## config.mk

```make
export PLATFORM = ihp-sg13g2
export DESIGN_NAME = dft_seq_ctrl
export DESIGN_NICKNAME = d
export VERILOG_FILES = /design/src/rtl/dft_seq_ctrl.sv
export SDC_FILE = /design/constraint.sdc
export NUM_CORES = 1
export LEC_CHECK = 0
export BUFFER_PORTS_ARGS = -buffer_cell sg13g2_buf_2
export CAP_MARGIN = 20
export CORE_MARGIN = 20
export CORE_UTILIZATION = 58
export DETAILED_ROUTE_END_ITERATION = 6
export GPL_ROUTABILITY_DRIVEN = 0
export HOLD_SLACK_MARGIN = 0.03
export PLACE_DENSITY_LB_ADDON = 0.2
export SYNTH_ARGS = -nofsm -noshare
export SYNTH_HDL_FRONTEND = slang
export SYNTH_SLANG_ARGS = --single-unit
export TNS_END_PERCENT = 20
```

## constraint.sdc

```tcl
create_clock -name clk -period 3.47 [get_ports clk]
set_input_delay 0.347 -clock clk [delete_from_list [all_inputs] [get_ports clk]]
set_output_delay 0.347 -clock clk [all_outputs]
set_load 0.02 [all_outputs]
```

## src/rtl/dft_seq_ctrl.sv

```systemverilog
// Sequencer for a direct DFT engine: per enabled channel it loads N samples into
// the cache, clears the accumulator, walks every (n,k) MAC pair, then drains the datapath.
module dft_seq_ctrl #(
    parameter int N_W      = 12,
    parameter int CH       = 2,
    parameter int PIPE_LAT = 3,
    localparam int CH_W    = (CH > 1) ? $clog2(CH) : 1
) (
    input  logic            clk,
    input  logic            nrst,
    input  logic            ce,
    input  logic            start,
    input  logic [N_W-1:0]  sample_num,
    input  logic [CH-1:0]   ch_mask,
    input  logic            inverse,
    input  logic            abort,
    output logic            load_to_cache,
    output logic            clear,
    output logic            mac_en,
    output logic [N_W-1:0]  n_idx,
    output logic [N_W-1:0]  k_idx,
    output logic [CH_W-1:0] ch_sel,
    output logic            inv_out,
    output logic            bin_done,
    output logic            busy,
    output logic            done,
    output logic            err,
    output logic [2:0]      state
);

    typedef enum logic [2:0] {
        S_IDLE    = 3'd0,
        S_LOAD    = 3'd1,
        S_CLEAR   = 3'd2,
        S_COMPUTE = 3'd3,
        S_DRAIN   = 3'd4,
        S_DONE    = 3'd5
    } state_t;

    localparam logic [3:0] DRAIN_LAST = (PIPE_LAT > 0) ? 4'(PIPE_LAT - 1) : 4'd0;

    state_t          st_q, st_d, st_adv;
    logic [N_W-1:0]  n_q, n_d, k_q, k_d, last_q;
    logic [CH_W-1:0] ch_q, ch_d, lo_ch, nx_ch, ch_adv;
    logic [CH-1:0]   mask_q;
    logic            inv_q, err_q;
    logic [3:0]      dr_q, dr_d;
    logic            nx_vld, accept, reject, n_wrap, k_wrap;

    // Descending scan so the lowest qualifying bit wins.
    always_comb begin
        lo_ch  = '0;
        nx_ch  = '0;
        nx_vld = 1'b0;
        for (int i = CH - 1; i >= 0; i--) begin
            if (ch_mask[i]) lo_ch = CH_W'(i);
            if (mask_q[i] && i > int'(ch_q)) begin
                nx_ch  = CH_W'(i);
                nx_vld = 1'b1;
            end
        end
    end

    assign st_adv = nx_vld ? S_LOAD : S_DONE;
    assign ch_adv = nx_vld ? nx_ch : ch_q;
    assign n_wrap = (n_q == last_q);
    assign k_wrap = (k_q == last_q);

    always_comb begin
        st_d   = st_q;
        n_d    = n_q;
        k_d    = k_q;
        ch_d   = ch_q;
        dr_d   = dr_q;
        accept = 1'b0;
        reject = 1'b0;
        case (st_q)
            S_IDLE: begin
                if (start) begin
                    if (sample_num > N_W'(1) && ch_mask != '0) begin
                        accept = 1'b1;
                        st_d   = S_LOAD;
                        n_d    = '0;
                        k_d    = '0;
                        ch_d   = lo_ch;
                    end else begin
                        reject = 1'b1;
                    end
                end
            end
            S_LOAD: begin
                if (n_wrap) begin
                    st_d = S_CLEAR;
                    n_d  = '0;
                end else begin
                    n_d  = n_q + 1'b1;
                end
            end
            S_CLEAR: begin
                st_d = S_COMPUTE;
                n_d  = '0;
                k_d  = '0;
            end
            S_COMPUTE: begin
                if (n_wrap) begin
                    n_d = '0;
                    if (k_wrap) begin
                        k_d  = '0;
                        dr_d = '0;
                        if (PIPE_LAT == 0) begin
                            st_d = st_adv;
                            ch_d = ch_adv;
                        end else begin
                            st_d = S_DRAIN;
                        end
                    end else begin
                        k_d = k_q + 1'b1;
                    end
                end else begin
                    n_d = n_q + 1'b1;
                end
            end
            S_DRAIN: begin
                if (dr_q == DRAIN_LAST) begin
                    st_d = st_adv;
                    ch_d = ch_adv;
                    dr_d = '0;
                end else begin
                    dr_d = dr_q + 1'b1;
                end
            end
            S_DONE: begin
                st_d = S_IDLE;
                ch_d = '0;
            end
            default: st_d = S_IDLE;
        endcase
        // Abort overrides everything decided above.
        if (abort && st_q != S_IDLE) begin
            st_d = S_IDLE;
            n_d  = '0;
            k_d  = '0;
            ch_d = '0;
            dr_d = '0;
        end
    end

    always_ff @(posedge clk) begin
        if (!nrst) begin
            st_q   <= S_IDLE;
            n_q    <= '0;
            k_q    <= '0;
            last_q <= '0;
            ch_q   <= '0;
            mask_q <= '0;
            inv_q  <= 1'b0;
            dr_q   <= '0;
            err_q  <= 1'b0;
        end else begin
            err_q <= ce & reject;
            if (ce) begin
                st_q <= st_d;
                n_q  <= n_d;
                k_q  <= k_d;
                ch_q <= ch_d;
                dr_q <= dr_d;
                if (accept) begin
                    last_q <= sample_num - N_W'(1);
                    mask_q <= ch_mask;
                    inv_q  <= inverse;
                end
            end
        end
    end

    // Strobes are qualified by ce so each lasts exactly one enabled cycle.
    assign busy          = (st_q != S_IDLE);
    assign load_to_cache = (st_q == S_LOAD);
    assign mac_en        = (st_q == S_COMPUTE) && !abort;
    assign clear         = ce && !abort && (st_q == S_CLEAR);
    assign bin_done      = ce && !abort && (st_q == S_COMPUTE) && n_wrap;
    assign done          = ce && !abort && (st_q == S_DONE);
    assign err           = err_q;
    assign n_idx         = n_q;
    assign k_idx         = k_q;
    assign ch_sel        = ch_q;
    assign inv_out       = inv_q;
    assign state         = st_q;

endmodule
```

# --- Word level (Yosys, flattened, before mapping) ---
# Cells that the tools add are included.
classes:
  addsub: 4
  bitwise_logic: 1
  muxes: 38
  reduce_logical: 24
  order_cmp: 2
  eq_ne: 15
ops:
  columns: ["op", "count"]
  rows:
  - ["2-to-1 mux 12 bit", 7]
  - ["case mux 12 bit (3 select lines)", 2]
  - ["adder 12 x 1 -> 12 bit (second input constant)", 2]
  - ["equality test 12 bit", 2]
  - ["2-to-1 mux 3 bit", 8]
  - ["inequality test 3 bit (second input constant)", 6]
  - ["2-to-1 mux 4 bit", 4]
  - ["case mux 3 bit (5 select lines)", 1]
  - ["2-to-1 mux 1 bit", 14]
  - ["> comparator 12 x 1 -> 1 bit (second input constant)", 1]
  - ["nonzero test 4 bit", 3]
  - ["subtractor 12 x 1 -> 12 bit (second input constant)", 1]
  - ["logical AND 1 bit", 9]
  - ["case mux 4 bit (2 select lines)", 1]
  - ["AND reduction 4 bit", 2]
  - ["AND reduction 7 bit", 1]
  - ["equality test 3 x 2 -> 1 bit (second input constant)", 2]
  - ["equality test 3 bit (second input constant)", 2]
  - ["AND reduction 6 bit", 1]
  - ["nonzero test 3 bit", 2]
  - ["AND reduction 5 bit", 1]
  - ["adder 4 x 1 -> 4 bit (second input constant)", 1]
  - ["equality test 4 x 2 -> 1 bit (second input constant)", 1]
  - ["equality test 3 x 1 -> 1 bit (second input constant)", 1]
  - ["other kinds (9)", 9]
totals:
  output_inout_bits: 36
  ff_bits: 48
  in_bits: 20
  elab_cells: 93

# --- Longest topological paths before layout ---
# Gate-level depths: netlist of run 1.
logic_depth:
  ltp_word: 7
  depth_mapped: 10
  mapped_depth_nobuf: 6

# --- Worst setup path before layout of run 1 ---
# No wires, ideal clock.
synth_path:
  kind: "input to output"
  start: "in abort"
  end: "out bin_done"
  setup_slack_ps: 1972
  required_ps: 3123
  cell_stages: 6
  t_arrival_ps: 1151
  n_path_buf: 2
  cell_sequence: "buf_1 nor2_1 nand2_1 buf_1 inv_1 and3_1"
synth_between:
  elab_chain_cells: 4
synth_lines:
  columns: ["element", "line_no", "source"]
  rows:
  - ["start: declaration", "16", "input logic abort,"]
  - ["zero test 1 bit", "181", "assign bin_done = ce && !abort && (st_q == S_COMPUTE) && n_wrap;"]
  - ["logical AND 1 bit (3 in a row)", "181", null]
  - ["end: declaration", "24", "output logic bin_done,"]
# Every way passes these cells.

# --- Worst setup path in the final report of run 1 ---
layout_path:
  start: "reg n_q[4], in the netlist n_idx[4]"
  end: "reg n_q[11], in the netlist n_idx[11]"
layout_between:
  elab_chain_cells: 4
  word_cells_on_any_way: 5
  cone_classes: "add/sub (1); eq/ne (1); mux (3)"
layout_lines:
  columns: ["element", "line_no", "source"]
  rows:
  - ["start: declaration", "43", "logic [N_W-1:0] n_q, n_d, k_q, k_d, last_q;"]
  - ["start signal: assignment", "163", "n_q <= n_d;"]
  - ["adder 12 x 1 -> 12 bit or equality test 12 bit (tied branches)", "96, 120, 66", null]
  - ["2-to-1 mux 12 bit (*)", "92, 105", null]
  - ["case mux 12 bit (3 select lines) (*)", "77", "case (st_q)"]
  - ["2-to-1 mux 12 bit (*)", "139", "if (abort && st_q != S_IDLE) begin"]
# Mark *: on every way between the ends. The rest lies on a longest branch, timed or not.
# A chain may end at the register's enable or synchronous reset.

==> impl_metrics.yaml, run 1 <==
die:
  die_w_um: 144
  die-area_sq_um: 20700
  row_count: 26
  nWellTaps: 0
  die_y_um: 144
  core-area_sq_um: 10200
  start_util: 0.616
  ioPinCount: 56
run:
  drv_cap: 0
setup_path:
  slowest_stage: "dfrbpq_1"
  worstPathMaxFanout: 8
  critPathMaxStageDelay_ps: 280
  path_cells: "xor2_1, nor4_2, and3_1, nor3_2, buf_1, buf_1, nand4_1, o21ai_1"
  cp.required_ps: 3570
  cp_top_family: "simple AND/OR/NAND/NOR gates"
  worstSetupStartpoint: "n_idx[4]"
  arrival_ps: 1850
  crit_path_end_kind: "register"
  crit_top_cell: "buf_1"
  path_class: "reg2reg"
  cp-start-kind: "register"
  rr_startpoint: "n_idx[4]"
  path_buf_inv: 2
global_route:
  antenna_found_initial: 0
  grt_max_degree: 9
  grt_pass1_wl_mm: 20.2
  grt_usage: 0.0836
  grt_pass1_vias: 3187
  gr-total-overflow: 0
yosys:
  yosys.area.top_type: "dfrbpq_1"
  syn_avg_cell_area_sq_um: 14.3
  ys.flop_type: "dfrbpq_1"
  synth_comb_area_leader: "simple AND/OR/NAND/NOR gates"
  ys_warn_count: 1
  synthMuxAreaShare: 0.00867
  seq_area_frac_synth: 0.367
  synth_top_area_frac: 0.367
  synth-xor-area-share: 0.0740
  syn_area_sq_um: 6280
  synth_compound_area_frac: 0.121
  synth_area_leaders: "dfrbpq_1, o21ai_1, nand2_1"
  ys_ff_latch: 47
  ys_types: 36
  netlist_instances: 438
  synth.most_common_cell: "dfrbpq_1"
  synthSimpleGateAreaFrac: 0.343
  synth_common_cells: "dfrbpq_1, nand2_1, o21ai_1"
sta:
  fin_skew_ps: 6.54
  max_freq_mhz: 572
  slew_violations: 0
  min_period_over_period: 0.504
  drv_fanout: 0
  setup_ws_ps: 1720
  worstMarginPinSlew_ps: 323
  final_hold_viol_count: 0
  layout_min_cycle_time_ps: 1750
  finalSetupViolations: 0
  timing.slew.headroom: 0.871
  rsz0062_at_grt: "no"
  fin_tns_setup_ps: 0
clocking:
  cts_setup_buffers: 0
  cts.htree.levels: 3
  hold_buffers: 0
  cts_resized: 0
  numCtsBuffers: 9
  cts_tree: "done"
  clockBufferDepth: 2
  clk_latency_ps: 230
  cts.sinks: 47
  clockRootBuffer: "buf_4"
  cts.reportedPaths.clkPinSlew_ps: 50
drt:
  dr.first_iter.drc_count: 245
  vias_per_cell: 6.27
  first_pass_iters: 5
  drc: 0
  finalWirelength_mm: 12.9
  routed-via-count: 3387
  routedWlPerCell_um: 24.0
  drtAntennaViolNets: 0
min_path:
  worstHoldStart: "ch_mask[1]"
  min_path_type: "in2reg"
status:
  status: "completed"
cells_and_area:
  register_area_sq_um: 2300
  n_fill_cell: 525
  diodes: 0
  multi_input_area_sq_um: 3430
  fin_nets: 561
  drive_gt1_frac: 0.159
  area_delta_synth_final_pct: 11.4
power:
  vdd_ir_drop_max_uv: 1550
  p_leak_nw: 228
  powerDensity_nw_per_um2: 165
placement:
  numPortBuffers: 55
  place_hpwl_mm: 10.2
  dp_slack_ps: 1530
==> state kept, by name, indices dropped and copies added, names as in the netlist <==
name     flops
ch_sel       1
dr_q         4
err          1
inv_out      1
k_idx       12
last_q      12
mask_q       1
n_idx       12
state        3
==> cells by family after synthesis <==
kind of cell           Yosys count
AO/OA/AOI/OAI                   77
AND/OR/NAND/NOR                228
XOR/XNOR                        32
multiplexers                     3
buffers and inverters           50
flip-flops                      47
other                            1
==> power breakdown <==
group / internal [mW] / switching (mW)
combinational: 0.0633 / 0.117
clock: 0.0963 / 0.118
sequential: 0.748 / 0.00927
total: 0.907 / 0.244
==> layer usage <==
metal	global-route usage	vias up	wire length [um]
Metal4	0	0	678
Metal1	-	1716	-
Metal3	0.127	141	5660
Metal5	0	-	0
Metal2	0.219	1530	6600
==> final cells by class <==
cell class,count,area share
Tie cell,47,0.0488
Multi-Input combinational cell,340,0.491
Timing Repair Buffer,83,0.100
Inverter,13,0.0104
Sequential cell,47,0.329
Clock inverter,1,0.000779
Clock buffer,9,0.0187
==> tightest hold or removal path, delay by kind of cell <==
family | cells | cell delay, ps
buffers and inverters | 1 | 70
AND/OR/NAND/NOR | 1 | 40
AO/OA/AOI/OAI | 1 | 50
==> per-stage QoR <==
stage	area (sq um)	util	hold slack (ps)	cells	power [mW]
floorplan	6610	-	278	484	0.915
global placement	6850	0.673	302	530	0.938
detailed placement	6850	0.673	305	530	0.943
CTS	6990	0.686	299	540	1.15
global route	6990	0.686	299	540	1.19
finish	6990	0.686	314	540	1.15
==> final timing paths <==
check             slack, ps  cells after the start   endpoint
hold reg to reg         320                      2  mask_q[1]
hold / removal          310                      3  mask_q[1]
setup reg to reg       1720                      8  n_idx[11]
setup / recovery       1720                      8  n_idx[11]
==> placed cells by master (no fill, tap or decap), types with 2 or more instances in the layout <==
cell / count
buf_2: 55
o21ai_1: 40
nand2b_1: 7
xor2_1: 17
mux2_1: 3
dfrbpq_1: 47
nor2_2: 2
buf_1: 28
nor4_2: 6
and2_1: 19
and3_1: 10
nor2_1: 39
nor3_1: 35
nor4_1: 8
inv_1: 13
buf_4: 9
nor3_2: 2
or4_1: 2
a21oi_1: 22
xnor2_1: 15
nand4_1: 24
tiehi: 47
a22oi_1: 5
nand3_1: 14
a21oi_2: 9
nand2_1: 44
and4_1: 5
or2_1: 4
nor2b_1: 4
Note: power is estimated with default switching activity, not from simulation.
==> inputs of run 2 (changes only) <==
- CORE_UTILIZATION: 58 -> 53
- clock period: 3.47 -> 1.5 ns (I/O delays scaled with it)
==> run 2 against run 1 <==
Against the previous run:
- total power is 140% higher
- final area is 4.7% higher
- setup slack worse by 1700 ps
- wire length is 2.0% higher
- clock power is 130% higher
- sequential power is 130% higher
- hold slack worse by 180 ps
- critical path depth is 1 higher
- sequential cell count stayed put
- cell count is 5.7% higher
- first-iteration DRC count is 5.3% lower
- maximum frequency is 22% higher
- largest cell class unchanged
- highest routed layer is now Metal5
==> impl_metrics.yaml, run 2 (synthesis gave the netlist of run 1 again) <==
status:
  status: "completed"
cells_and_area:
  register_area_sq_um: 2320
  n_fill_cell: 638
  final_core_util: 0.637
  multi_input_area_sq_um: 3440
  final_common_cell: "buf_2"
  drive_gt1_frac: 0.194
  diodes: 0
  area_delta_synth_final_pct: 16.6
  stdcell_count: 571
  final_cell_mix: "buf_2, tiehi, nand2_1, buf_1"
  fin_nets: 592
die:
  row_count: 28
  core-area_sq_um: 11500
  die-area_sq_um: 22100
  die_y_um: 149
  start_util: 0.547
  nWellTaps: 0
  ioPinCount: 56
  die_w_um: 149
drt:
  drc: 0
  routedWlPerCell_um: 23.1
  drtAntennaViolNets: 0
  first_pass_iters: 4
  vias_per_cell: 6.07
  finalWirelength_mm: 13.2
  dr.first_iter.drc_count: 232
  routed-via-count: 3464
sta:
  finalSetupViolations: 0
  final_hold_viol_count: 0
  timing.slew.headroom: 0.888
  worstMarginPinSlew_ps: 282
  fin_tns_setup_ps: 0
  drv_fanout: 0
  min_period_over_period: 0.958
  fin_skew_ps: 7.57
  layout_min_cycle_time_ps: 1440
  rsz0062_at_grt: "yes"
  slew_violations: 0
  max_freq_mhz: 696
power:
  p_leak_nw: 285
  vdd_ir_drop_max_uv: 8280
  fin_total_pwr_mw: 2.73
  powerDensity_nw_per_um2: 373
clocking:
  clockRootBuffer: "buf_4"
  hold_buffers: 0
  numCtsBuffers: 9
  cts_tree: "done"
  clockBufferDepth: 2
  clk_latency_ps: 230
  cts.reportedPaths.clkPinSlew_ps: 50
  cts.sinks: 47
  cts.htree.levels: 3
placement:
  place_hpwl_mm: 10.5
  numPortBuffers: 55
  dp_cells: 557
setup_path:
  arrival_ps: 1550
  path_class: "reg2reg"
  cp-start-kind: "register"
  crit_path_end_kind: "register"
  cp.required_ps: 1610
  worstPathMaxFanout: 8
global_route:
  grt_pass1_vias: 3435
  gr-total-overflow: 0
  grt_max_degree: 9
  grt_usage: 0.0828
  antenna_found_initial: 0
  grt_pass1_wl_mm: 21.1
run:
  drv_cap: 0
min_path:
  min_path_type: "in2reg"
==> run 2: cell types whose count changed in the layout (fill, tap and decap cells not counted), sizes merged <==
cell / change
buf: +31
==> run 2: final timing paths <==
| path | startpoint | endpoint | slack (ps) | depth (start not counted) |
|---|---|---|---|---|
| worst min register to register | dr_q[3] | dr_q[3] | 320 | 2 |
| worst max register to register | n_idx[6] | k_idx[11] | 60 | 9 |
| worst min-delay path | ch_mask[1] | mask_q[1] | 130 | 3 |
| worst max-delay path | n_idx[6] | k_idx[11] | 60 | 9 |
==> run 2: metrics by stage <==
stage	hold WS, ps	instance area (sq um)	worst slack (ps)
3_3_place_gp	299	7120	73.6
4_1_cts	114	7260	19.7
6_report	132	7320	62.8
5_1_grt	106	7320	-13.7
3_5_place_dp	305	7120	43.5
2_1_floorplan	259	6610	156
==> run 2: power breakdown <==
| part | switching, mW | internal, mW |
|---|---|---|
| Clock | 0.278 | 0.223 |
| Sequential | 0.0228 | 1.73 |
| Combinational | 0.282 | 0.192 |
| Total | 0.583 | 2.15 |
==> run 2: metal layers <==
metal | vias to the layer above | track usage | routed length, um
Metal5 | - | 0 | 21
Metal4 | 4 | 0 | 851
Metal3 | 138 | 0.131 | 5810
Metal2 | 1543 | 0.210 | 6520
Metal1 | 1779 | - | -
==> run 2: cell type report <==
| class | count | share of cell area |
|---|---|---|
| sequential | 47 | 0.316 |
| tie | 47 | 0.0466 |
| inverter | 13 | 0.00992 |
| timing repair buffer | 114 | 0.138 |
| clock buffer | 9 | 0.0179 |
| multi-input combinational | 340 | 0.471 |
| clock inverter | 1 | 0.000744 |
==> run 2: worst max-delay path: stages (launching register included) <==
cell,delay [ps]
dfrbpq_2,220
xor2_1,120
nor4_2,180
buf_1,110
nand4_1,90
buf_2,120
and3_2,130
buf_2,130
nor3_1,150
o21ai_1,90
==> run 2: repair_timing <==
item,in CTS,in global routing
pin swaps,1,5
setup buffers,1,3
endpoints found under the setup margin,1,16
gates resized for setup,1,11
==> inputs of run 3 (changes only) <==
- SETUP_SLACK_MARGIN: default -> 0.4
- SLEW_MARGIN: default -> 5
==> run 3 against run 2 <==
Against the previous run:
- clock power is 11% higher
- combinational power grew 9.5%
- hold slack lost 20 ps
- via count up 3.1%
- sequential share of layout area is 0.84 points lower
- total power is 4.0% higher
- final area up 4.7%
- critical path depth decreased by 4
- cell count increased by 4.0%
- maximum frequency grew 6.7%
- sequential cell count stayed put
- largest cell class unchanged
- highest routed layer is now Metal4
- clock skew up 1.9 ps
==> impl_metrics.yaml, run 3 (synthesis gave the netlist of run 1 again) <==
setup_path:
  cp.required_ps: 1350
  path_class: "reg2out"
  worstPathMaxFanout: 5
  cp-start-kind: "register"
  rr_endpoint: "k_idx[3]"
  worstSetupStartpoint: "last_q[2]"
  endpoint: "bin_done"
  crit_path_end_kind: "output port"
  arrival_ps: 1200
  rr_worst_depth: 8
  rr_startpoint: "n_idx[8]"
  r2r_slack_ps: 160
cells_and_area:
  diodes: 0
  final_cell_mix: "buf_2, buf_1, tiehi"
  fin_nets: 609
  area_delta_synth_final_pct: 22.1
  drive_gt1_frac: 0.249
  final_common_cell: "buf_2"
  n_fill_cell: 625
  final_core_util: 0.668
clocking:
  numCtsBuffers: 9
  clk_latency_ps: 230
  hold_buffers: 0
  cts.htree.levels: 3
  cts.reportedPaths.clkPinSlew_ps: 50
  cts_tree: "done"
  clockRootBuffer: "buf_4"
  cts.sinks: 47
  clockBufferDepth: 2
global_route:
  gr-total-overflow: 0
  grt_max_degree: 9
  grt_pass1_wl_mm: 21.6
  grt_usage: 0.0848
  antenna_found_initial: 0
  grt_pass1_vias: 3435
sta:
  fin_skew_ps: 9.46
  rsz0062_at_grt: "yes"
  worstMarginPinSlew_ps: 223
  finalSetupViolations: 0
  final_hold_viol_count: 0
  slew_violations: 0
  timing.slew.headroom: 0.911
  layout_min_cycle_time_ps: 1350
  worst_hold_slack_ps: 112
  min_period_over_period: 0.898
  drv_fanout: 0
  max_freq_mhz: 742
drt:
  dr.first_iter.drc_count: 304
  dr_wl_metal3_mm: 5.83
  routedWlPerCell_um: 23.1
  drc: 0
  vias_per_cell: 6.01
  wl_metal4_um: 739
  finalWirelength_mm: 13.7
  routed-via-count: 3571
  drtAntennaViolNets: 0
  drt-metal2-wl_mm: 7.14
  first_pass_iters: 5
power:
  powerDensity_nw_per_um2: 370
  p_leak_nw: 273
  vdd_ir_drop_max_uv: 6120
die:
  die_y_um: 149
  start_util: 0.547
  ioPinCount: 56
  core-area_sq_um: 11500
  row_count: 28
  die-area_sq_um: 22100
  nWellTaps: 0
  die_w_um: 149
min_path:
  min_path_type: "in2reg"
placement:
  numPortBuffers: 55
  place_hpwl_mm: 10.4
run:
  drv_cap: 0
status:
  status: "completed"
-- run 3: cell count changes in the layout (fill, tap and decap cells not counted), sizes merged --
cell  previous run  this run
buf            123       146
-- run 3: area by class of cell --
cell class | count | area [sq um] | share of cell area
Clock buffer | 15 | 174 | 0.0227
Clock inverter | 1 | 5.44 | 0.000710
Inverter | 13 | 72.6 | 0.00947
Multi-Input combinational cell | 340 | 3470 | 0.452
Sequential cell | 47 | 2360 | 0.308
Tie cell | 47 | 341 | 0.0445
Timing Repair Buffer | 131 | 1240 | 0.162
-- run 3: how the worst min path moves through the flow --
| stage | startpoint | to | slack (ps) | cells past startpoint |
|---|---|---|---|---|
| 2_1_floorplan | ch_mask[1] | mask_q[1] | 260 | 2 |
| 3_3_place_gp | mask_q[1] | mask_q[1] | 300 | 2 |
| 3_5_place_dp | dr_q[3] | dr_q[3] | 310 | 2 |
| 4_1_cts | ch_mask[1] | mask_q[1] | 100 | 3 |
| 5_1_grt | ch_mask[1] | mask_q[1] | 100 | 3 |
| 6_report | ch_mask[1] | mask_q[1] | 110 | 3 |
-- run 3: per-stage QoR --
step / std cells / setup slack [ps] / TNS [ps] / instance area, sq um / power, mW
6_report: 594 / 153 / 0 / 7660 / 2.84
2_1_floorplan: 484 / 245 / 0 / 6670 / 2.13
5_1_grt: 594 / 28.9 / 0 / 7660 / 2.95
4_1_cts: 577 / 128 / 0 / 7500 / 2.82
3_3_place_gp: 544 / 90.8 / 0 / 7060 / 2.21
3_5_place_dp: 544 / -9.17 / -9.17 / 7060 / 2.23
-- run 3: timing repair --
| action | 4_1_cts | 5_1_grt |
|---|---|---|
| pin swaps | 11 | 15 |
| endpoints found under the setup margin | 50 | 50 |
| hold endpoints to repair | 0 | 0 |
| setup buffers | 17 | 17 |
| gates resized for setup | 22 | 15 |
-- run 3: critical path, stage by stage, from the launching register on --
cell and delay (ps):
dfrbpq_2 220, xor2_1 120, nor4_2 180, and3_2 210, and3_1 140, buf_2 100
-- run 3: power breakdown --
| part | total, mW | switching [mW] | internal [mW] |
|---|---|---|---|
| registers | 1.76 | 0.0231 | 1.74 |
| clock network | 0.558 | 0.290 | 0.268 |
| logic | 0.519 | 0.296 | 0.223 |
-- run 3: per-layer routing --
layer   global-route usage  part of all wire  vias to the layer above
Metal5                   0                 0                        -
Metal4                   0             0.054                        0
Metal3               0.130              0.43                      163
Metal2               0.221              0.52                     1591
Metal1                   -                 -                     1817
